File: src/rtl/watch_mode_ctrl.sv
// watch_mode_ctrl: mode / field controller for the digital clock.
// Turns four debounced buttons into the mode register, set-field selector,
// inc/dec strobes with hold-to-repeat, a field blink mask, a timed date
// display, and commit/abort strobes for the time/date counter block.
//
// Handshake: there is no valid/ready pair. Every output is a registered
// level or a one-cycle strobe, updated on the clock edge after the button
// press is sampled. Inc_Pulse, Dec_Pulse, Commit and Abort are each high for
// exactly one cycle per event, and Commit and Abort are never high together.
module watch_mode_ctrl #(
  parameter int CLK_HZ       = 32768,
  parameter int NUM_MODES    = 4,
  parameter int NUM_FIELDS   = 3,
  parameter int TIMEOUT_S    = 30,
  parameter int DATE_HOLD_S  = 3,
  parameter int REPEAT_DELAY = 16384,
  parameter int REPEAT_RATE  = 4096,
  parameter int BLINK_DIV    = 16384,
  localparam int MW = (NUM_MODES > 1) ? $clog2(NUM_MODES) : 1,
  localparam int FW = (NUM_FIELDS > 1) ? $clog2(NUM_FIELDS) : 1
) (
  input  logic                  clk_32_768K,
  input  logic                  Reset,
  input  logic                  Button0,
  input  logic                  Button1,
  input  logic                  Button2,
  input  logic                  Button3,
  output logic [MW-1:0]         Mode,
  output logic [FW-1:0]         Field,
  output logic                  Inc_Pulse,
  output logic                  Dec_Pulse,
  output logic [NUM_FIELDS-1:0] Blink,
  output logic                  Show_Date,
  output logic                  Commit,
  output logic                  Abort
);

  localparam int TO_CYC   = TIMEOUT_S * CLK_HZ;
  localparam int DATE_CYC = DATE_HOLD_S * CLK_HZ;
  localparam int HOLD_MAX = (REPEAT_DELAY > REPEAT_RATE) ? REPEAT_DELAY : REPEAT_RATE;

  // Each counter is wide enough for the largest value it is loaded with.
  localparam int IW = (TO_CYC > 1) ? $clog2(TO_CYC) : 1;
  localparam int DW = (DATE_CYC > 0) ? $clog2(DATE_CYC + 1) : 1;
  localparam int HW = $clog2(HOLD_MAX + 1);
  localparam int BW = (BLINK_DIV > 1) ? $clog2(BLINK_DIV) : 1;

  localparam logic [IW-1:0] TO_LAST    = IW'(TO_CYC - 1);
  localparam logic [DW-1:0] DATE_LOAD  = DW'(DATE_CYC);
  localparam logic [HW-1:0] DELAY_LOAD = HW'(REPEAT_DELAY);
  localparam logic [HW-1:0] RATE_LOAD  = HW'(REPEAT_RATE);
  localparam logic [BW-1:0] BLINK_LAST = BW'(BLINK_DIV - 1);
  localparam logic [MW-1:0] MODE_LAST  = MW'(NUM_MODES - 1);
  localparam logic [FW-1:0] FIELD_LAST = FW'(NUM_FIELDS - 1);

  logic [3:0]    btn, btn_q, press;
  logic [MW-1:0] mode, mode_n;
  logic [FW-1:0] field, field_n;
  logic          inc_q, dec_q, commit_q, abort_q;
  logic          commit_n, abort_n;
  logic [1:0]    strobe;
  // hold[0] tracks Button2 (increment), hold[1] tracks Button3 (decrement).
  // A nonzero value means the button is armed for auto-repeat; the count is
  // the number of cycles left until the next repeat strobe.
  logic [HW-1:0] hold [2];
  logic [HW-1:0] hold_n [2];
  logic [IW-1:0] inact, inact_n;
  logic [DW-1:0] date, date_n;
  logic [BW-1:0] bcnt, bcnt_n;
  logic          phase, phase_n;
  logic          in_set, timeout, view_clr, activity;

  assign btn     = {Button3, Button2, Button1, Button0};
  assign press   = btn & ~btn_q;
  assign in_set  = (mode != '0);
  assign timeout = in_set && (inact == TO_LAST);

  // Next-state logic: timeout beats Button0, which beats Button1, which beats inc/dec.
  always_comb begin
    mode_n    = mode;
    field_n   = field;
    strobe    = 2'b00;
    commit_n  = 1'b0;
    abort_n   = 1'b0;
    hold_n[0] = hold[0];
    hold_n[1] = hold[1];
    date_n    = (date != '0) ? date - DW'(1) : '0;
    inact_n   = inact + IW'(1);
    view_clr  = 1'b0;
    activity  = 1'b0;
    bcnt_n    = bcnt;
    phase_n   = phase;

    if (timeout) begin
      mode_n    = '0;
      field_n   = '0;
      abort_n   = 1'b1;
      view_clr  = 1'b1;
      hold_n[0] = '0;
      hold_n[1] = '0;
    end else if (press[0]) begin
      mode_n    = (mode == MODE_LAST) ? '0 : mode + MW'(1);
      field_n   = '0;
      commit_n  = in_set;
      date_n    = '0;
      view_clr  = 1'b1;
      activity  = 1'b1;
      hold_n[0] = '0;
      hold_n[1] = '0;
    end else if (press[1] && in_set) begin
      field_n   = (field == FIELD_LAST) ? '0 : field + FW'(1);
      view_clr  = 1'b1;
      activity  = 1'b1;
      hold_n[0] = '0;
      hold_n[1] = '0;
    end else if (in_set) begin
      activity = press[2] | press[3];
      if (btn[2] && btn[3]) begin
        // Conflicting inc and dec: neither acts and neither stays armed.
        hold_n[0] = '0;
        hold_n[1] = '0;
      end else begin
        for (int k = 0; k < 2; k++) begin
          if (press[k+2]) begin
            strobe[k] = 1'b1;
            hold_n[k] = DELAY_LOAD;
          end else if (btn[k+2] && (hold[k] != '0)) begin
            if (hold[k] == HW'(1)) begin
              strobe[k] = 1'b1;
              hold_n[k] = RATE_LOAD;
            end else begin
              hold_n[k] = hold[k] - HW'(1);
            end
          end else begin
            hold_n[k] = '0;
          end
        end
      end
      if (strobe != 2'b00) begin
        activity = 1'b1;
        view_clr = 1'b1;
      end
    end else begin
      hold_n[0] = '0;
      hold_n[1] = '0;
      if (press[3]) begin
        date_n = DATE_LOAD;
      end
    end

    if (activity || (mode_n == '0)) begin
      inact_n = '0;
    end

    // Restart the blink cycle on any edit so the touched field shows at once.
    if (view_clr) begin
      bcnt_n  = '0;
      phase_n = 1'b0;
    end else if (bcnt == BLINK_LAST) begin
      bcnt_n  = '0;
      phase_n = ~phase;
    end else begin
      bcnt_n  = bcnt + BW'(1);
    end
  end

  // State and strobe registers, all cleared asynchronously by Reset.
  always_ff @(posedge clk_32_768K or posedge Reset) begin
    if (Reset) begin
      btn_q    <= '0;
      mode     <= '0;
      field    <= '0;
      inc_q    <= 1'b0;
      dec_q    <= 1'b0;
      commit_q <= 1'b0;
      abort_q  <= 1'b0;
      hold[0]  <= '0;
      hold[1]  <= '0;
      inact    <= '0;
      date     <= '0;
      bcnt     <= '0;
      phase    <= 1'b0;
    end else begin
      btn_q    <= btn;
      mode     <= mode_n;
      field    <= field_n;
      inc_q    <= strobe[0];
      dec_q    <= strobe[1];
      commit_q <= commit_n;
      abort_q  <= abort_n;
      hold[0]  <= hold_n[0];
      hold[1]  <= hold_n[1];
      inact    <= inact_n;
      date     <= date_n;
      bcnt     <= bcnt_n;
      phase    <= phase_n;
    end
  end

  // Blank the selected field during the second half of each blink period.
  always_comb begin
    for (int i = 0; i < NUM_FIELDS; i++) begin
      Blink[i] = in_set && phase && (field == FW'(i));
    end
  end

  assign Mode      = mode;
  assign Field     = field;
  assign Inc_Pulse = inc_q;
  assign Dec_Pulse = dec_q;
  assign Show_Date = (date != '0);
  assign Commit    = commit_q;
  assign Abort     = abort_q;

endmodule

File: config.mk
export PLATFORM = ihp-sg13g2
export DESIGN_NAME = watch_mode_ctrl
export DESIGN_NICKNAME = d
export VERILOG_FILES = /design/src/rtl/watch_mode_ctrl.sv
export SDC_FILE = /design/constraint.sdc
export NUM_CORES = 1
export LEC_CHECK = 0
export BUFFER_PORTS_ARGS = -buffer_cell sg13g2_buf_2
export CAP_MARGIN = 20
export CORE_ASPECT_RATIO = 1.25
export CORE_MARGIN = 20
export CORE_UTILIZATION = 38
export DETAILED_ROUTE_END_ITERATION = 8
export GPL_ROUTABILITY_DRIVEN = 0
export PLACE_DENSITY = 0.61
export SKIP_LAST_GASP = 1
export SLEW_MARGIN = 20
export SYNTH_ARGS = -nofsm -noshare
export SYNTH_HDL_FRONTEND = slang
export SYNTH_SLANG_ARGS = --single-unit
File: constraint.sdc
create_clock -name clk_32_768K -period 5 [get_ports clk_32_768K]
set_clock_uncertainty 0.05 [all_clocks]
set_input_delay 0.5 -clock clk_32_768K [delete_from_list [all_inputs] [get_ports clk_32_768K]]
set_output_delay 0.5 -clock clk_32_768K [all_outputs]
set_load 0.02 [all_outputs]
## Word level (Yosys, flattened, before mapping)

Index checks and enable logic that the tools add are counted.

- Reduce and logical (&&, ||, !) cells: 19
- Bitwise gates (word level): 4
- Add/subtract/negate cells: 7
- Multiplexer cells: 57
- Equality and inequality tests: 7
- $lt $le $gt $ge: 0
- Multipliers: 0
- Div/mod/pow operators: 0
- Shift operators: 0

Operators with widths:

| cell | count |
|---|---|
| 30-bit 2-to-1 mux | 5 |
| 17-bit 2-to-1 mux | 6 |
| 15-bit 2-to-1 mux | 6 |
| 2-bit 2-to-1 mux | 16 |
| 15-bit by 1-bit equality test with 1-bit output, second input constant | 2 |
| 15-bit nonzero test | 2 |
| 15-bit by 1-bit subtractor with 15-bit output, second input constant | 2 |
| 14-bit 2-to-1 mux | 2 |
| 1-bit 2-to-1 mux | 21 |
| 20-bit by 1-bit adder with 20-bit output, second input constant | 1 |
| 20-bit equality test, second input constant | 1 |
| 20-bit 2-to-1 mux | 1 |
| 17-bit nonzero test | 1 |
| 17-bit by 1-bit subtractor with 17-bit output, second input constant | 1 |
| 14-bit by 1-bit adder with 14-bit output, second input constant | 1 |
| 14-bit equality test, second input constant | 1 |
| 1-bit logical AND | 9 |
| 2-bit nonzero test | 3 |
| 2-bit by 1-bit adder with 2-bit output, second input constant | 2 |
| 4-bit bitwise AND | 1 |
| 2-bit equality test, second input constant | 2 |
| 2-bit zero test | 2 |
| 4-bit NOT | 1 |
| 3-bit nonzero test | 1 |
| other kinds (4) | 4 |

- Input port bits: 6
- Memory bits (writable): 0
- Word-level logic and storage cells: 107
- Memories kept: 0
- Bits in latches: 0
- Output and inout bits: 12
- Register bits: 94
- ROM bits: 0

## Logic depth before layout (Yosys ltp)

- Depth after elaboration: 17
- Depth in mapped cells: 10

## Worst setup path before layout

OpenSTA, ideal clock, no wires.

- Path type: register to output
- Start: register date[0]
- End: output Show_Date
- Path buffers: 1
- Arrival time: 973 ps
- Setup slack: 3,477 ps
- Cell stages (with the launch flop): 6
- Cells stage by stage: dfrbpq_1 > buf_1 > nor4_2 > nand4_1 > nor3_2 > nand2_1

- Longest elaborated chain between the ends: 1

RTL lines:

| item | line | text |
|---|---|---|
| from (decl) | 68 | `logic [DW-1:0] date, date_n;` |
| from (signal assigned) | 194 | `date <= date_n;` |
| 17-bit nonzero test | 211 | `assign Show_Date = (date != '0);` |
| to (decl) | 33 | `output logic Show_Date,` |

Every way passes these cells.

## Final worst setup path

- Start: register inact[0]
- End: register date[0]

- Longest elaborated chain between the ends: 3

RTL lines:

| item | line | text |
|---|---|---|
| from (decl) | 67 | `logic [IW-1:0] inact, inact_n;` |
| from (signal assigned) | 193 | `inact <= inact_n;` |
| 20-bit equality test | 76 | `assign timeout = in_set && (inact == TO_LAST);` |
| 1-bit logical AND | 76 |  |
| 17-bit 2-to-1 mux | 94 | `if (timeout) begin` |
| named net date_n[0] | 68 |  |

The timed path passes the listed nets, and every way through them passes these cells.
A chain may end at the register's enable or synchronous reset.

==> results.tsv <==
stage	metric	value	unit
outcome	status	finished with violations	
outcome	failing checks	fanout limit	
sta	Setup-failing EPs final	0	
floorplanning	Initial Util	39.3	%
pwr	Peak supply drop	1.42	mV
sta	setup TNS	0	ps
synth	Yosys top cell by area	dfrbpq_1	
routing	Antenna Nets Post-Route	0	
job	maxcap violations	0	
routing	Detailed Route WL	11300	µm
clocking	clk slew on worst S/H paths	30	ps
sta	Fin. Hold Viols	0	
clocking	H-tree levels	4	
grt	first-pass GRT wire length	19000	µm
critical_path	Slowest cell on crit path	a221oi_1	
sta	Final Cycle Share	42.9	%
grt	overall fraction of global-route tracks in use	4.69	%
pwr	clock power share	31.4	%
synth	Post-Syn Nets	451	
clocking	clock root buffer	buf_8	
hold_path	HP Start	hold[13]	
placed_design	post-DP HPWL	8500	µm
synth	count leader, synth	dfrbpq_1	
floorplanning	# rows	42	
pwr	Power Internal	0.00176	W
layout	Post-Layout Cell Count	486	
sta	pins over their fanout limit	1	
critical_path	reg2reg setup slack	2850	ps
pwr	Switching Share	20.2	%
grt	GRT overflow	0	
critical_path	Worst Path Arrival	2260	ps
routing	Initial DRC Count	164	
layout	P&R area growth vs syn	10.6	%
hold_path	worst hold stages	2	
synth	Yosys top cell area share	56.5	%
placed_design	PortBufs	17	
sta	RSZ-0062 raised after global routing	false	
floorplanning	I/O pins	18	
pwr	Pleak	785	nW
placed_design	# placed instances	467	
grt	vias in the first global route	3207	
sta	min Tclk post-route	2150	ps
synth	number of cells produced by synthesis	445	
critical_path	FF-to-FF End	date[0]	
pwr	Net Sw Power	0.000446	W
sta	relative slew slack	81.7	%
floorplanning	die height	204	µm
critical_path	CP dominant cell by count	nand4_1	
hold_path	worst min-delay path endpoint	hold[13]	
routing	post-DR wirelength/cell	23.3	µm
hold_path	Hold WC Path Type	reg2reg	
critical_path	crit-path max FO	8	
clocking	Num CTS Buffers	17	
layout	share of cells above drive strength 1	8.02	%
clocking	CTS Buffer Depth	2	
sta	max-slew violations	0	
clocking	insertion delay to the later sink of the worst-skew pair	290	ps
clocking	clock tree from TritonCTS	built	
synth	Ys Warns	1	
synth	synth top area cells	dfrbpq_1 57%, xor2_1 6.2%, nor3_1 6.1%	
synth	FF+latch count, synth	94	
critical_path	critical-path cell list	nand4_1, nor3_2, nand4_1, a221oi_1, buf_1, nor2b_1	
critical_path	Worst Path Required	5120	ps
critical_path	reg2reg path depth	6	
critical_path	CP max stage delay	470	ps
grt	initial antenna violation count	0	
sta	worst slew pin tran	460	ps
critical_path	Setup Crit Path Kind	reg2reg	
synth	post-synthesis sequential area ratio	56.5	%
synth	Avg Cell Area, Syn	18.3	µm²
grt	largest net degree at the start of global routing	17	
floorplanning	die span in x	171	µm
sta	Peak Freq	0.466	GHz
layout	ant diodes	0	
critical_path	Worst Setup Start Kind	register	
floorplanning	Tap Cells	0	
routing	wire length on Metal3	4970	µm
synth	Cell Area, Synth	8150	µm²
critical_path	crit end category	register	
critical_path	CP startpoint	inact[0]	
clocking	post-CTS setup buffers	0	
routing	routed wl Metal4	76	µm
routing	DR vias	3058	
clocking	CTS sink cnt	94	
synth	Unique masters post-synth	32	
routing	# DRC	0	
floorplanning	die area	34800	µm²
clocking	CTS resizes	0	
synth	Most used DFF post-synth	dfrbpq_1	
synth	commonest cells in the netlist	94 x dfrbpq_1, 55 x nor3_1, 36 x nor2_1	
floorplanning	Core Area	20700	µm²
layout	fin nets	492	
critical_path	worst r2r src	inact[0]	
pwr	Comb pwr share	14.1	%
routing	via-per-instance ratio	6.29	
routing	wire length on Metal2	6300	µm
pwr	sequential fraction of design power	54.6	%
pwr	PwrDens	245	nW/µm²
routing	drt pass-1 iters	4	
clocking	hold buffers post-CTS	0	
-- how the worst max path moves through the flow --
stage,end,slack [ps],depth (start not counted)
global placement,date[0],2890,6
detailed placement,date[0],2870,6
global route,date[0],2590,6
finish,date[0],2850,6
floorplan,Abort,2620,1
CTS,date[0],2830,6
-- worst max-delay path, delay by kind of cell (launching register included) --
| family | cells | cell delay, ps |
|---|---|---|
| buffers and inverters | 1 | 250 |
| AND/OR/NAND/NOR | 4 | 1010 |
| flip-flops | 1 | 230 |
| AO/OA/AOI/OAI | 1 | 470 |
-- flip-flops by register name, summed over array words and instances (netlist names) --
signal,count
Inc_Pulse,1
Dec_Pulse,1
btn_q,4
Abort,1
Field,2
date,17
phase,1
hold,30
bcnt,14
Mode,2
inact,20
Commit,1
-- per-layer routing --
metal / track usage, % / up-vias / part of all wire [%]
Metal1: - / 1679 / -
Metal2: 11.8 / 1366 / 56
Metal3: 7.45 / 13 / 44
Metal4: 0 / 0 / 0.67
Metal5: 0 / - / 0
-- power by group through the flow --
stage,Combinational [W],Sequential (W),Clock (W)
2_1_floorplan,0.000254,0.00121,0
3_3_place_gp,0.000302,0.00121,0
3_5_place_dp,0.000310,0.00121,0
4_1_cts,0.000313,0.00120,0.000706
5_1_grt,0.000348,0.00121,0.000733
6_report,0.000310,0.00120,0.000692
-- final cells by class --
class / count / area [µm²]
clock inverter: 2 / 10.9
fill: 1217 / 11700
sequential: 94 / 4600
multi-input combinational: 312 / 3200
timing repair buffer: 46 / 365
clock buffer: 17 / 749
inverter: 15 / 81.6
-- cell families after synthesis --
kind of cell              count (synthesis)  share of synthesized area [%]
and+or+nand+nor                         216                           24.5
AOI/OAI and AO/OA                        38                           4.45
buffers and inverters                    39                           4.19
muxes                                     1                          0.223
DFF                                      94                           56.5
xor gates and xnor gates                 57                           10.2
-- stage by stage --
stage / total power, W / hold slack, ps / util, % / instance area, µm² / worst slack (ps)
6_report: 0.00221 / 251 / 43.5 / 9010 / 2850
5_1_grt: 0.00229 / 224 / 43.5 / 9010 / 2590
4_1_cts: 0.00222 / 230 / 43.5 / 9010 / 2830
3_5_place_dp: 0.00152 / 241 / 39.8 / 8250 / 2870
3_3_place_gp: 0.00151 / 232 / 39.8 / 8250 / 2890
2_1_floorplan: 0.00146 / 212 / - / 8150 / 2620
-- cells in the final DEF (no fill, tap or decap), types with 3 or more instances in the layout --
cell type,instances
buf_1,29
nand3b_1,4
nand2_1,24
dfrbpq_1,94
nor2_1,36
or3_1,4
nor4_1,8
inv_1,17
or2_1,4
nor3_1,55
buf_2,17
nand2b_1,6
nand4_1,16
o21ai_1,18
nand3_1,16
a21oi_1,14
buf_16,16
xnor2_1,22
a22oi_1,4
and4_1,3
nor2b_1,15
xor2_1,35
and2_1,16
Note: power is estimated with default switching activity, not from simulation.
